--- src/rtl/macload_csr_regs.sv ---
// macload_csr_regs: CSR bank for the MAC-load address generator.
// Holds activation/weight address, stride, rollback and skip registers, plus
// read-only counts of controller address updates. Software wins any same-cycle
// collision with the controller; software writes to address/skip registers
// pulse an active-low counter-reset strobe toward the controller.
module macload_csr_regs #(
  parameter logic [11:0] BASE_ADDR = 12'h7D0
) (
  input  logic        clk_i,
  input  logic        rst_i,
  input  logic        sw_access_i,
  input  logic [11:0] sw_addr_i,
  input  logic [1:0]  sw_op_i,
  input  logic [31:0] sw_wdata_i,
  output logic [31:0] sw_rdata_o,
  output logic        sw_hit_o,
  input  logic [1:0]  hw_op_i,
  input  logic [11:0] hw_addr_i,
  input  logic [31:0] hw_wdata_i,
  output logic [31:0] a_address_o,
  output logic [31:0] w_address_o,
  output logic [31:0] a_stride_o,
  output logic [31:0] w_stride_o,
  output logic [31:0] a_rollback_o,
  output logic [31:0] w_rollback_o,
  output logic [31:0] a_skip_o,
  output logic [31:0] w_skip_o,
  output logic        csr_a_rstn_o,
  output logic        csr_w_rstn_o
);

  localparam logic [1:0] OP_NONE  = 2'd0;
  localparam logic [1:0] OP_WRITE = 2'd1;
  localparam logic [1:0] OP_SET   = 2'd2;
  localparam logic [1:0] OP_CLEAR = 2'd3;

  localparam logic [11:0] OFF_A_ADDR = 12'd0;
  localparam logic [11:0] OFF_W_ADDR = 12'd1;
  localparam logic [11:0] OFF_A_SKIP = 12'd6;
  localparam logic [11:0] OFF_W_SKIP = 12'd7;
  localparam logic [11:0] OFF_A_CNT  = 12'd8;
  localparam logic [11:0] OFF_W_CNT  = 12'd9;
  localparam logic [11:0] NUM_REGS   = 12'd10;

  // Offsets 0..7 are the writable registers; counts are kept separately.
  logic [31:0] csr_q [0:7];
  logic [31:0] a_cnt_q;
  logic [31:0] w_cnt_q;
  logic        a_rstn_q;
  logic        w_rstn_q;

  logic [11:0] sw_off;
  logic [11:0] hw_off;
  logic        sw_active;
  logic        sw_wr_en;
  logic [31:0] sw_cur;
  logic [31:0] sw_new;
  logic        hw_valid;
  logic        hw_a_en;
  logic        hw_w_en;
  logic        a_strobe;
  logic        w_strobe;

  // Offsets wrap modulo 4096, so addresses below BASE_ADDR land far out of range.
  assign sw_off    = sw_addr_i - BASE_ADDR;
  assign hw_off    = hw_addr_i - BASE_ADDR;
  assign sw_hit_o  = (sw_off < NUM_REGS);
  assign sw_active = sw_access_i && sw_hit_o && (sw_op_i != OP_NONE);
  assign sw_wr_en  = sw_active && (sw_off < OFF_A_CNT);

  // Read mux returns the pre-update value; out of range reads return 0.
  always_comb begin
    sw_cur = '0;
    if (sw_off < OFF_A_CNT)
      sw_cur = csr_q[sw_off[2:0]];
    else if (sw_off == OFF_A_CNT)
      sw_cur = a_cnt_q;
    else if (sw_off == OFF_W_CNT)
      sw_cur = w_cnt_q;
  end

  assign sw_rdata_o = sw_cur;

  // Software read-modify-write operand.
  always_comb begin
    sw_new = sw_cur;
    case (sw_op_i)
      OP_WRITE: sw_new = sw_wdata_i;
      OP_SET:   sw_new = sw_cur | sw_wdata_i;
      OP_CLEAR: sw_new = sw_cur & ~sw_wdata_i;
      default:  sw_new = sw_cur;
    endcase
  end

  // Controller updates only the two address registers and yields to software.
  assign hw_valid = (hw_op_i == OP_WRITE);
  assign hw_a_en  = hw_valid && (hw_off == OFF_A_ADDR) && !(sw_active && sw_off == OFF_A_ADDR);
  assign hw_w_en  = hw_valid && (hw_off == OFF_W_ADDR) && !(sw_active && sw_off == OFF_W_ADDR);

  assign a_strobe = sw_active && ((sw_off == OFF_A_ADDR) || (sw_off == OFF_A_SKIP));
  assign w_strobe = sw_active && ((sw_off == OFF_W_ADDR) || (sw_off == OFF_W_SKIP));

  // Register bank, update counters and counter-reset strobes.
  always_ff @(posedge clk_i) begin
    if (rst_i) begin
      for (int i = 0; i < 8; i++) csr_q[i] <= '0;
      a_cnt_q  <= '0;
      w_cnt_q  <= '0;
      a_rstn_q <= 1'b0;
      w_rstn_q <= 1'b0;
    end else begin
      if (sw_wr_en) csr_q[sw_off[2:0]] <= sw_new;
      if (hw_a_en) begin
        csr_q[0] <= hw_wdata_i;
        a_cnt_q  <= a_cnt_q + 32'd1;
      end
      if (hw_w_en) begin
        csr_q[1] <= hw_wdata_i;
        w_cnt_q  <= w_cnt_q + 32'd1;
      end
      a_rstn_q <= !a_strobe;
      w_rstn_q <= !w_strobe;
    end
  end

  assign a_address_o  = csr_q[0];
  assign w_address_o  = csr_q[1];
  assign a_stride_o   = csr_q[2];
  assign w_stride_o   = csr_q[3];
  assign a_rollback_o = csr_q[4];
  assign w_rollback_o = csr_q[5];
  assign a_skip_o     = csr_q[6];
  assign w_skip_o     = csr_q[7];
  assign csr_a_rstn_o = a_rstn_q;
  assign csr_w_rstn_o = w_rstn_q;

endmodule

--- config.mk ---
export PLATFORM = ihp-sg13g2
export DESIGN_NAME = macload_csr_regs
export DESIGN_NICKNAME = d
export VERILOG_FILES = /design/src/rtl/macload_csr_regs.sv
export SDC_FILE = /design/constraint.sdc
export NUM_CORES = 1
export LEC_CHECK = 0
export CORE_ASPECT_RATIO = 0.9
export CORE_MARGIN = 18
export CORE_UTILIZATION = 60
export DETAILED_ROUTE_END_ITERATION = 10
export DONT_BUFFER_PORTS = 1
export GPL_TIMING_DRIVEN = 0
export HOLD_SLACK_MARGIN = 0.02
export MAX_ROUTING_LAYER = Metal4
export PLACE_DENSITY_LB_ADDON = 0.05
export SYNTH_ARGS = -nofsm -noshare
export SYNTH_HDL_FRONTEND = slang
export SYNTH_SLANG_ARGS = --single-unit
--- constraint.sdc ---
create_clock -name clk_i -period 6.14 [get_ports clk_i]
set_input_delay 1.842 -clock clk_i [delete_from_list [all_inputs] [get_ports clk_i]]
set_output_delay 1.842 -clock clk_i [all_outputs]
set_load 0.005 [all_outputs]
# Yosys cells after proc, flatten, opt, wreduce, memory -nomap -nowiden
# Memories as Yosys holds them, arrays and structs flattened.
# Cells that the tools add are included.
[op_classes]
add_sub_neg = 4
order_cmp = 2
eq_ne = 10
mux = 20
n_bitwise = 5
n_reduce_logical = 21
[ops]
columns = ["op", "count"]
rows = [
  ["2-to-1 mux 32 bit", 6],
  ["one-hot mux 32 bit (3 select lines)", 1],
  ["adder 32 x 1 -> 32 bit, second input constant", 2],
  ["bitwise AND 32 bit", 1],
  ["NOT 32 bit", 1],
  ["OR 32 bit", 1],
  ["OR reduction 32 bit", 1],
  ["== test 12 x 1 -> 1 bit, second input constant", 2],
  ["== test 12 x 3 -> 1 bit, second input constant", 2],
  ["== test 12 x 4 -> 1 bit, second input constant", 2],
  ["logical NOT 12 bit", 2],
  ["less-than comparator 12 x 4 -> 1 bit, second input constant", 2],
  ["subtractor 12 x 11 -> 12 bit, second input constant", 2],
  ["2-to-1 mux 1 bit", 12],
  ["logical AND 1 bit", 11],
  ["== test 2 x 1 -> 1 bit, second input constant", 2],
  ["== test 2 bit, second input constant", 2],
  ["logical NOT 1 bit", 4],
  ["2-to-1 mux 3 bit", 1],
  ["logical OR 1 bit", 2],
  ["OR 1 bit", 2],
  ["nonzero test 2 bit", 1],
]
[totals]
reg_bits = 66
ram_bits = 256
input_bits = 95
out_inout_bits = 291
elab_cells = 67
memories = 1
[memory_table]
columns = ["memory", "words", "width", "rd", "rd_ports_with_merged_regs", "wr", "line_no", "text"]
rows = [
  ["csr_q", 8, 32, 9, 0, 8, "46", "logic [31:0] csr_q [0:7];"],
]

# Logic depth before layout (Yosys ltp)
# Gate-level depths: netlist of run 1.
[logic_depth]
ltp_word = 11
depth_mapped = 12
depth_no_buf = 6

# Least setup slack after synthesis of run 1
# Ideal clock, no wire load.
[synth_timing]
path_kind = "input to output"
startpoint = "input sw_addr_i[7]"
endpoint = "output sw_rdata_o[31]"
arrival_time_ns = 2.722
setup_slack_ns = 1.576
cell_stages = 9
path_cell_list = "nor2b_2 buf_4 nand3b_1 buf_2 buf_4 or2_1 buf_1 nor4_1 a21o_1"
[synth_via]
elab_chain_len = 5
elab_cells_between_ends = 7
cone_classes = "1 x add/sub; 1 x order compare; 2 x eq/ne; 3 x mux"
[synth_lines]
columns = ["element", "line_no", "text"]
rows = [
  ["from (decl)", "12", "input logic [11:0] sw_addr_i,"],
  ["subtractor 12 x 11 -> 12 bit (*)", "65", "assign sw_off = sw_addr_i - BASE_ADDR;"],
  ["branches (longest 3 deep; another with less-than comparator 12 x 4 -> 1 bit)", "n/a", ""],
  ["2-to-1 mux 32 bit (*)", "74", "if (sw_off < OFF_A_CNT)"],
  ["to (decl)", "15", "output logic [31:0] sw_rdata_o,"],
]
# Mark *: on every way between the ends.

# Final worst setup path of run 1
[layout_timing]
startpoint = "input sw_addr_i[0]"
endpoint = "output sw_rdata_o[22]"
# Same word-level chain as after synthesis.

==> metrics, run 1 <==
Worst Min Path Start csr_q[5][15]$_SDFFCE_PN0P_; CP max stage delay ~340 ps; Clk Latency, worst-skew pair between 300 and 400 ps; Metal2 wire length 48.6 mm; Final Hold Fails 0; Reg2Reg Depth 7; first-pass GRT wire length approximately 150 mm; Metal3 wire len roughly 52 mm; synthesized area 0.0343 mm^2; leading area contributor after synthesis dfrbpq_1; Synth area leaders dfrbpq_1, o21ai_1, mux2_1, nand2_1, a21oi_1; vias in the first global route 17100; final core occ 0.715; CTS tree done; Total Routing Usage GR 0.257; CORE AREA 0.0561 mm^2; P_leak between 1000 and 1500 nW; ratio of total power to cell area 126 mW/mm^2; cts hold-fix bufs 0; largest net degree at the start of global routing 9; filler cell count 2596; die width 288 um; simple-gate share of the synthesized area 0.176; max-cap viol count 0; WS Path Type in -> out; initial antenna violation count 0; hold depth 2; Most used DFF post-synth dfrbpq_1; post-CTS setup buffers 0; hold_ws slightly above 300 ps; FP Rows around 60; initial core utilization 0.611; proportion of synthesized area in mux cells 0.0823; nets@finish 2715; RSZ-0062 raised after global routing false; CP arrival a little under 4000 ps; TNS Setup 0 ps; cell with the most instances after synthesis dfrbpq_1; Fin Clk Skew roughly 17 ps; Seq/Total Area, Yosys 0.460; Placer Congestion 0.734; CTS Root Cell buf_8; IO Pins slightly below 400; Crit. End Element output pin; Worst Tran Pin Value 494 ps; Most common cell on crit path buf_1; worst vdd ir ~0.0027 V; pins over their fanout limit 0; worst reg2reg endpoint w_cnt_q[30]$_SDFFE_PP0P_; Hold WC Path Type reg -> reg; drt initial violations 1638; critical-path maximum fanout 8; vias per cell 6.88; Post-route DRC 0; list of most frequent post-synthesis cells dfrbpq_1, o21ai_1, nand2_1, a21oi_1, mux2_1; post-DR wirelength/cell about 42 um; Reg2Reg Setup Slack 4170 ps; dpl hpwl roughly 90 mm; XOR/XNOR share of the synthesized area 0.0237; Sink Count 322; YS warnings 1; H-tree depth 3; Initial DRT Pass Iterations 5; Clock Path Buffers 3; Layout area overhead 16.9%; DR WL Metal4 between 10 and 15 mm; Routed WL between 100 and 150 mm; data required time of the worst path 4300 ps; Worst R2R Start w_cnt_q[3]$_SDFFE_PP0P_; status finished, final reports clean; Compound-Gate Fraction of Synth Area 0.169; Metal2 usage 0.422; slowest stage cell, crit path buf_1; setup violators final 0; #FFs+latches synth 322; ordered list of cells on the worst path buf_8, buf_8, buf_1, buf_2, buf_1, buf_2, buf_1, o21ai_1, a22oi_1, a21o_1; Unique masters post-synth 37; Die Area ~0.076 mm^2; clk slew on worst S/H paths 20 ps; period utilization 0.939; total CTS buffers 50; post-cts sizing count 0; Metal4 global-route usage 0.0302; share of layout cells above drive strength 1 0.105; die height 263 um; # port buffers 0; Slew Limit Fails 0; Inserted Diodes 0; busiest layer in global routing Metal2; Max-slew headroom 0.803; area share of the leading cell type in the synthesized netlist 0.460; pre-CTS WS 425 ps; well tap count 0; Overflow after GRT 0; Tmin final around 5800 ps; Peak Freq 0.173 GHz; crit start category primary input; mean post-synth cell area 16.3 um^2; Vias 18100; Post-Synthesis Cells around 2100; Hold EP csr_q[5][15]$_SDFFCE_PN0P_; total design power roughly 0.005 W; ANT nets after route 0; routing usage on Metal3 0.306; post-route setup slack 372 ps; main combinational cell family by area after synthesis simple AND/OR/NAND/NOR gates
per-layer routing:
layer   share of wire  up-vias
Metal1              -     8269
Metal5              0        -
Metal2           0.44     8629
Metal4          0.096        0
Metal3           0.47     1176
area by class of cell:
type                       count  area (um^2)  area share
buffer                       270         2900      0.0722
timing repair buffer         144         1050      0.0261
sequential                   322        15800       0.393
multi-input combinational   1481        15500       0.386
clock buffer                  58         2430      0.0607
tie                          322         2340      0.0583
inverter                      29          160     0.00398
power breakdown:
part	total, W	internal [W]	switching [W]
Sequential	0.00284	0.00284	0.000000335
Clock	0.00193	0.00126	0.000665
Combinational	0.000280	0.0000859	0.000193
stage by stage:
step                      instances  instance area (um^2)
final                          2626                 40100
after global routing           2626                 40100
after floorplan                2424                 36600
after detailed placement       2568                 37700
after global placement         2424                 36600
after CTS                      2626                 40100
critical path: cells and delay by family:
| kind | cells | cell delay, ps |
|---|---|---|
| buf+inv | 7 | 1500 |
| compound gates | 3 | 590 |
cells in the final DEF (no fill, tap or decap), drive strengths merged:
| cell | synthesis | layout |
|---|---|---|
| and2 | 60 | 60 |
| a221oi | 27 | 27 |
| xnor2 | 41 | 41 |
| nor3 | 42 | 42 |
| and3 | 4 | 4 |
| a21o | 64 | 64 |
| nor2 | 131 | 131 |
| or3 | 23 | 23 |
| nand4 | 31 | 31 |
| or4 | 6 | 6 |
| mux4 | 6 | 6 |
| mux2 | 143 | 143 |
| or2 | 7 | 7 |
| o21ai | 320 | 320 |
| nor4 | 55 | 55 |
| and4 | 8 | 8 |
| a21oi | 146 | 146 |
| inv | 29 | 29 |
| nand3b | 6 | 6 |
| nand2b | 30 | 30 |
| xor2 | 15 | 15 |
| buf | 270 | 472 |
| nand2 | 246 | 246 |
| nor2b | 16 | 16 |
| nand3 | 21 | 21 |
| tiehi | 1 | 322 |
| a22oi | 33 | 33 |
| dfrbpq | 322 | 322 |
cells by family (layout without fill, tap and decap cells):
logic type | count (synthesis) | after routing
muxes | 149 | 149
AOI/OAI and AO/OA | 590 | 590
and+or+nand+nor | 686 | 686
DFF | 322 | 322
buffers and inverters | 299 | 501
other | 1 | 322
xor gates and xnor gates | 56 | 56
registers in the layout, indices dropped and copies added (netlist names):
signal,flops
csr_a_rstn_o,1
w_cnt_q,32
csr_w_rstn_o,1
csr_q,256
a_cnt_q,32
worst max-delay path by stage:
stage,start,end,slack (ps),cells after the start
global route,sw_addr_i[0],sw_rdata_o[19],320,10
CTS,sw_addr_i[0],sw_rdata_o[19],440,10
floorplan,sw_addr_i[7],sw_rdata_o[31],1580,9
detailed placement,sw_addr_i[0],sw_rdata_o[19],430,10
finish,sw_addr_i[0],sw_rdata_o[22],370,10
global placement,sw_addr_i[1],sw_rdata_o[24],1200,7
Power figures use the tool's default switching activity.
==> inputs of run 2 (changes only) <==
Settings changed: ABC_AREA set to 1, CORE_UTILIZATION 60 to 50.
==> run 2 against run 1 <==
  * Clock power is essentially flat
  * Critical endpoint is now sw_rdata_o[18]
  * Critical path depth rose by 1
  * Sequential share of layout area grew 6.3 points
  * Non-clock buffer count fell by 133
  * Hold slack got worse by 4.7 ps
  * Clock skew is 2.5 ps lower
  * Clock-buffer cell count unchanged
  * Maximum frequency is 2.9% lower
  * Highest routed layer unchanged
  * Synthesized cell count fell by 9.3%
  * Total power is 0.92% lower
  * Utilization is 11 points lower
  * Routed wire length shrank 3.4%
==> metrics, run 2 <==
Max-slew headroom 0.704 (-0.0988); status finished, final reports clean; Critical Path Sink sw_rdata_o[18]; Post-Synthesis Cells 1907 (-9.3%); CTS Root Cell buf_8; Fin Clk Skew 14.0 ps (-2.50 ps); FP Rows 60 (+1.7%); critical-path maximum fanout 8 (unchanged); Clk Latency, worst-skew pair 340 ps (about the same); initial antenna violation count 0 (unchanged); CORE AREA 0.0575 mm^2 (+2.5%); Routed WL 107 mm (-3.4%); synthesized area 0.0290 mm^2 (-15%); post-cts sizing count 0 (unchanged); cts hold-fix bufs 0 (unchanged); setup violators final 0 (unchanged); well tap count 0 (unchanged); area share of the leading cell type in the synthesized netlist 0.544 (+0.0842); max FFs per register 256 (unchanged); nets@finish 2490 (-8.3%); most frequent cells in the layout nand2_1, dfrbpq_1, tiehi, buf_1, o21ai_1; WS Path Type in -> out; max-cap viol count 0 (unchanged); Worst Tran Pin Value 741 ps (+248 ps); Tmin final 5940 ps (+171 ps); Initial DRT Pass Iterations 5 (unchanged); worst vdd ir 0.00485 V (+79%); ANT nets after route 0 (unchanged); post-CTS setup buffers 0 (unchanged); total design power 0.00500 W (-0.92%); Reg2Reg Setup Slack 3910 ps (-260 ps); largest registers csr_q x256, a_cnt_q x32, w_cnt_q x32; Slew Limit Fails 0 (unchanged); most common cell after layout, fill and taps aside nand2_1; clk slew on worst S/H paths 30 ps (about the same); DR WL Metal4 9.07 mm (-15%); drt initial violations 1828 (+12%); Peak Freq 0.168 GHz (-2.9%); vias per cell 6.93 (+0.70%); YS warnings 1 (unchanged); crit start category primary input; Metal4 global-route usage 0.0129 (-0.0172); routing usage on Metal3 0.309 (+0.00383); CTS tree done; Inserted Diodes 0 (unchanged); Final Hold Fails 0 (unchanged); share of layout cells above drive strength 1 0.0371 (-0.0680); vias in the first global route 15500 (-9.5%); Placer Congestion 0.766 (+4.2%); Worst R2R Start w_cnt_q[1]$_SDFFE_PP0P_; largest net degree at the start of global routing 9 (unchanged); Most used DFF post-synth dfrbpq_1; Vias 16600 (-7.9%); Metal2 wire length 45.7 mm (-6.0%); RSZ-0062 raised after global routing false; initial core utilization 0.505 (-0.107); period utilization 0.967 (+0.0279); data required time of the worst path 4300 ps (about the same); list of most frequent post-synthesis cells nand2_1, dfrbpq_1, o21ai_1, a22oi_1, inv_1; post-DR wirelength/cell 44.6 um (+5.6%); Reg with most FFs csr_q; Crit. End Element output pin; Seq/Total Area, Yosys 0.544 (+0.0842); Clock Path Buffers 3 (unchanged); Layout area overhead 19.3%; TNS Setup 0 ps (unchanged); cell with the most instances after synthesis nand2_1; Metal2 usage 0.405 (-0.0177); Reg2Reg Depth 16 (+9); Post-route DRC 0 (unchanged); Total Routing Usage GR 0.248 (-0.00903); # port buffers 0 (unchanged); pins over their fanout limit 0 (unchanged); mean post-synth cell area 15.2 um^2 (-6.8%); P_leak 1590 nW (+28%); IO Pins 386 (unchanged); Overflow after GRT 0 (unchanged); filler cell count 3066 (+18%); Unique masters post-synth 30 (-19%); total CTS buffers 50 (unchanged); leading area contributor after synthesis dfrbpq_1; die width 290 um (+0.64%); Hold WC Path Type reg -> reg; Die Area 0.0767 mm^2 (+1.3%); busiest layer in global routing Metal2; CP arrival 4100 ps (+170 ps); dpl hpwl 86.8 mm (-4.2%); #FFs+latches synth 322 (unchanged); H-tree depth 3 (unchanged); Synth area leaders dfrbpq_1, nand2_1, o21ai_1, a22oi_1, buf_1; Metal3 wire len 52.2 mm (+1.3%); CP startpoint sw_addr_i[2]; first-pass GRT wire length 146 mm (-5.4%); die height 264 um (+0.63%); ratio of total power to cell area 145 mW/mm^2 (+15%); worst reg2reg endpoint w_cnt_q[31]$_SDFFE_PP0P_; Sink Count 322 (unchanged)
## run 2: critical path: stages
cell	delay [ps]
buf_8	70
buf_1	270
inv_2	250
nand2_1	210
nor2_1	170
inv_1	140
nor2_1	240
buf_1	200
buf_1	270
a22oi_1	250
nand2_1	170
## run 2: how the worst min path moves through the flow
stage,cells after the start,endpoint,startpoint
floorplan,1,a_cnt_q[31]$_SDFFE_PP0P_,a_cnt_q[31]$_SDFFE_PP0P_
detailed placement,1,a_cnt_q[31]$_SDFFE_PP0P_,a_cnt_q[31]$_SDFFE_PP0P_
global route,1,a_cnt_q[31]$_SDFFE_PP0P_,a_cnt_q[31]$_SDFFE_PP0P_
global placement,1,a_cnt_q[31]$_SDFFE_PP0P_,a_cnt_q[31]$_SDFFE_PP0P_
finish,1,a_cnt_q[31]$_SDFFE_PP0P_,a_cnt_q[31]$_SDFFE_PP0P_
CTS,1,a_cnt_q[31]$_SDFFE_PP0P_,a_cnt_q[31]$_SDFFE_PP0P_
## run 2: area by class of cell
| class | instances | area (um^2) | area share |
|---|---|---|---|
| timing repair buffer | 115 | 835 | 0.0241 |
| buffer | 166 | 1240 | 0.0358 |
| tie | 322 | 2340 | 0.0675 |
| clock buffer | 58 | 2430 | 0.0704 |
| sequential | 322 | 15800 | 0.456 |
| inverter | 171 | 938 | 0.0271 |
| multi-input combinational | 1247 | 11000 | 0.319 |
## run 2: cell families after synthesis
group           synth area share
simple gates               0.194
compound gates             0.186
buf+inv                   0.0750
flops                      0.544
xor+xnor                0.000501
other cells             0.000250
## run 2: through the flow
stage	hold WS [ps]	util	instances	cell area, um^2	setup WS [ps]
floorplan	263	-	2228	31300	1650
finish	301	0.602	2401	34600	201
detailed placement	290	0.560	2343	32200	349
global route	317	0.602	2401	34600	146
CTS	297	0.602	2401	34600	341
global placement	284	0.545	2228	31300	780
## run 2: power by group
group,internal (W),total [W],switching [W]
Combinational,0.0000393,0.000223,0.000184
Sequential,0.00284,0.00284,0.000000544
Clock,0.00126,0.00194,0.000674
Total,0.00414,0.00500,0.000859
## run 2: routing by layer
metal   part of all wire  vias to the layer above
Metal1                 -                     7440
Metal2              0.43                     8144
Metal3              0.49                     1057
Metal4             0.085                        0
Metal5                 0                        -
==> inputs of run 3 (changes only) <==
Settings changed: BUFFER_PORTS_ARGS set to -buffer_cell sg13g2_buf_2, DONT_BUFFER_PORTS 1 to unset.
==> run 3 against run 2 <==
  * Sequential power is essentially flat
  * First-iteration DRC count is 3.3% lower
  * Maximum frequency decreased by 1.2%
  * Cell area increased by 10%
  * Via count up 7.9%
  * Clock-buffer cell count did not move
  * Critical path depth is 1 higher
  * Clock power barely moved
  * Utilization grew 6.0 points
  * Clock skew is 4.5 ps lower
  * Cell count up 16%
  * Largest power group unchanged
==> metrics, run 3 (same netlist as run 2, synthesis figures left out) <==
die width 290 um (unchanged); Reg2Reg Setup Slack 3860 ps (-50 ps); cts hold-fix bufs 0 (unchanged); Placer Congestion 0.749 (-2.2%); post-DR wirelength/cell 39.4 um (-12%); first-pass GRT wire length 150 mm (+2.9%); share of layout cells above drive strength 1 0.169 (+0.132); CTS Root Cell buf_8; # port buffers 381 (+381); total CTS buffers 50 (unchanged); crit start category primary input; Worst R2R Start w_cnt_q[1]$_SDFFE_PP0P_; Post-route DRC 0 (unchanged); Die Area 0.0767 mm^2 (unchanged); busiest layer in global routing Metal2; Final Hold Fails 0 (unchanged); Sink Count 322 (unchanged); Hold WC Path Type reg -> reg; routing usage on Metal3 0.305 (-0.00465); ANT nets after route 0 (unchanged); ratio of total power to cell area 132 mW/mm^2 (-8.7%); CORE AREA 0.0575 mm^2 (unchanged); data required time of the worst path 4300 ps (about the same); setup violators final 0 (unchanged); Worst Min Path Start a_cnt_q[31]$_SDFFE_PP0P_; die height 264 um (unchanged); worst vdd ir 0.00473 V (-2.4%); Crit. End Element output pin; Tmin final 6010 ps (+69.3 ps); CTS tree done; Metal2 usage 0.411 (+0.00650); P_leak 1420 nW (-10%); post-CTS setup buffers 0 (unchanged); H-tree depth 3 (unchanged); most common cell after layout, fill and taps aside buf_2; initial core utilization 0.505 (unchanged); Routed WL 109 mm (+2.3%); largest net degree at the start of global routing 9 (unchanged); critical-path maximum fanout 8 (unchanged); IO Pins 386 (unchanged); FP Rows 60 (unchanged); Clock Path Buffers 3 (unchanged); max-cap viol count 0 (unchanged); Total Routing Usage GR 0.252 (+0.00360); hold depth 1 (unchanged); dpl hpwl 88.9 mm (+2.4%); Overflow after GRT 0 (unchanged); worst reg2reg endpoint w_cnt_q[31]$_SDFFE_PP0P_; period utilization 0.979 (+0.0113); Metal4 global-route usage 0.0243 (+0.0114); WS Path Type in -> out; clk slew on worst S/H paths 20 ps (about the same); Reg with most FFs csr_q; Placed Instances 2724 (+16%); total design power 0.00502 W (+0.40%); pins over their fanout limit 0 (unchanged); Slew Limit Fails 0 (unchanged); TNS Setup 0 ps (unchanged); largest registers csr_q x256, a_cnt_q x32, w_cnt_q x32; Worst Tran Pin Value 772 ps (+30.3 ps); Peak Freq 0.166 GHz (-1.2%); vias in the first global route 16900 (+8.9%); most frequent cells in the layout buf_2, nand2_1, dfrbpq_1, tiehi, buf_1; Inserted Diodes 0 (unchanged); hold_ws 298 ps (-2.34 ps); CP arrival 4170 ps (+70 ps); Layout area overhead 31.2%; well tap count 0 (unchanged); Clk Latency, worst-skew pair 330 ps (about the same); Reg2Reg Depth 16 (unchanged); max FFs per register 256 (unchanged); drt initial violations 1767 (-3.3%); post-cts sizing count 0 (unchanged); Vias 18000 (+7.9%); status finished, final reports clean; initial antenna violation count 0 (unchanged); nets@finish 2871 (+15%); RSZ-0062 raised after global routing false; Max-slew headroom 0.692 (-0.0121); Non-Filler Instances 2782 (+16%); Initial DRT Pass Iterations 5 (unchanged); vias per cell 6.46 (-6.8%); Hold EP a_cnt_q[31]$_SDFFE_PP0P_; final core occ 0.662 (+0.0601); Fin Clk Skew 9.51 ps (-4.52 ps)
==> run 3: how the worst max path moves through the flow <==
stage / start / end / slack (ps) / cells after the start
final: sw_addr_i[2] / sw_rdata_o[15] / 130 / 12
after global routing: sw_addr_i[2] / sw_rdata_o[14] / 70 / 12
after CTS: sw_addr_i[2] / sw_rdata_o[14] / 230 / 12
after detailed placement: sw_addr_i[2] / sw_rdata_o[14] / 240 / 12
after global placement: sw_addr_i[2] / sw_rdata_o[14] / 730 / 10
after floorplan: sw_addr_i[2] / sw_rdata_o[14] / 1650 / 9
==> run 3: worst max-delay path, cell delays in order <==
cell and delay (ps):
buf_8 70, buf_1 260, inv_2 230, nand2_1 210, nor2_1 170, inv_1 140, nor2_1 220, buf_1 210
buf_1 260, a22oi_1 260, nand2_1 160, buf_2 120
==> run 3: metrics by stage <==
stage                     cell area (um^2)  setup slack, ps
after detailed placement             35600              238
after global placement               34800              734
after floorplan                      31300             1650
after CTS                            38100              234
final                                38100              132
after global routing                 38100             72.2
==> run 3: power by group <==
part	switching (W)	total, W	internal (W)
clock	0.000668	0.00193	0.00126
combinational	0.000196	0.000250	0.0000541
sequential	0.000000153	0.00284	0.00284
==> run 3: final cells by class <==
class | count | area (um^2)
inverter | 171 | 938
clock buffer | 58 | 2430
buffer | 166 | 1240
tie | 322 | 2340
sequential | 322 | 15800
multi-input combinational | 1247 | 11000
timing repair buffer | 496 | 4290
fill | 2938 | 19400
==> run 3: routing by layer <==
metal	wire, um	up-vias
Metal3	51800	1211
Metal4	11600	0
Metal5	0	-
Metal1	-	8180
Metal2	46100	8572
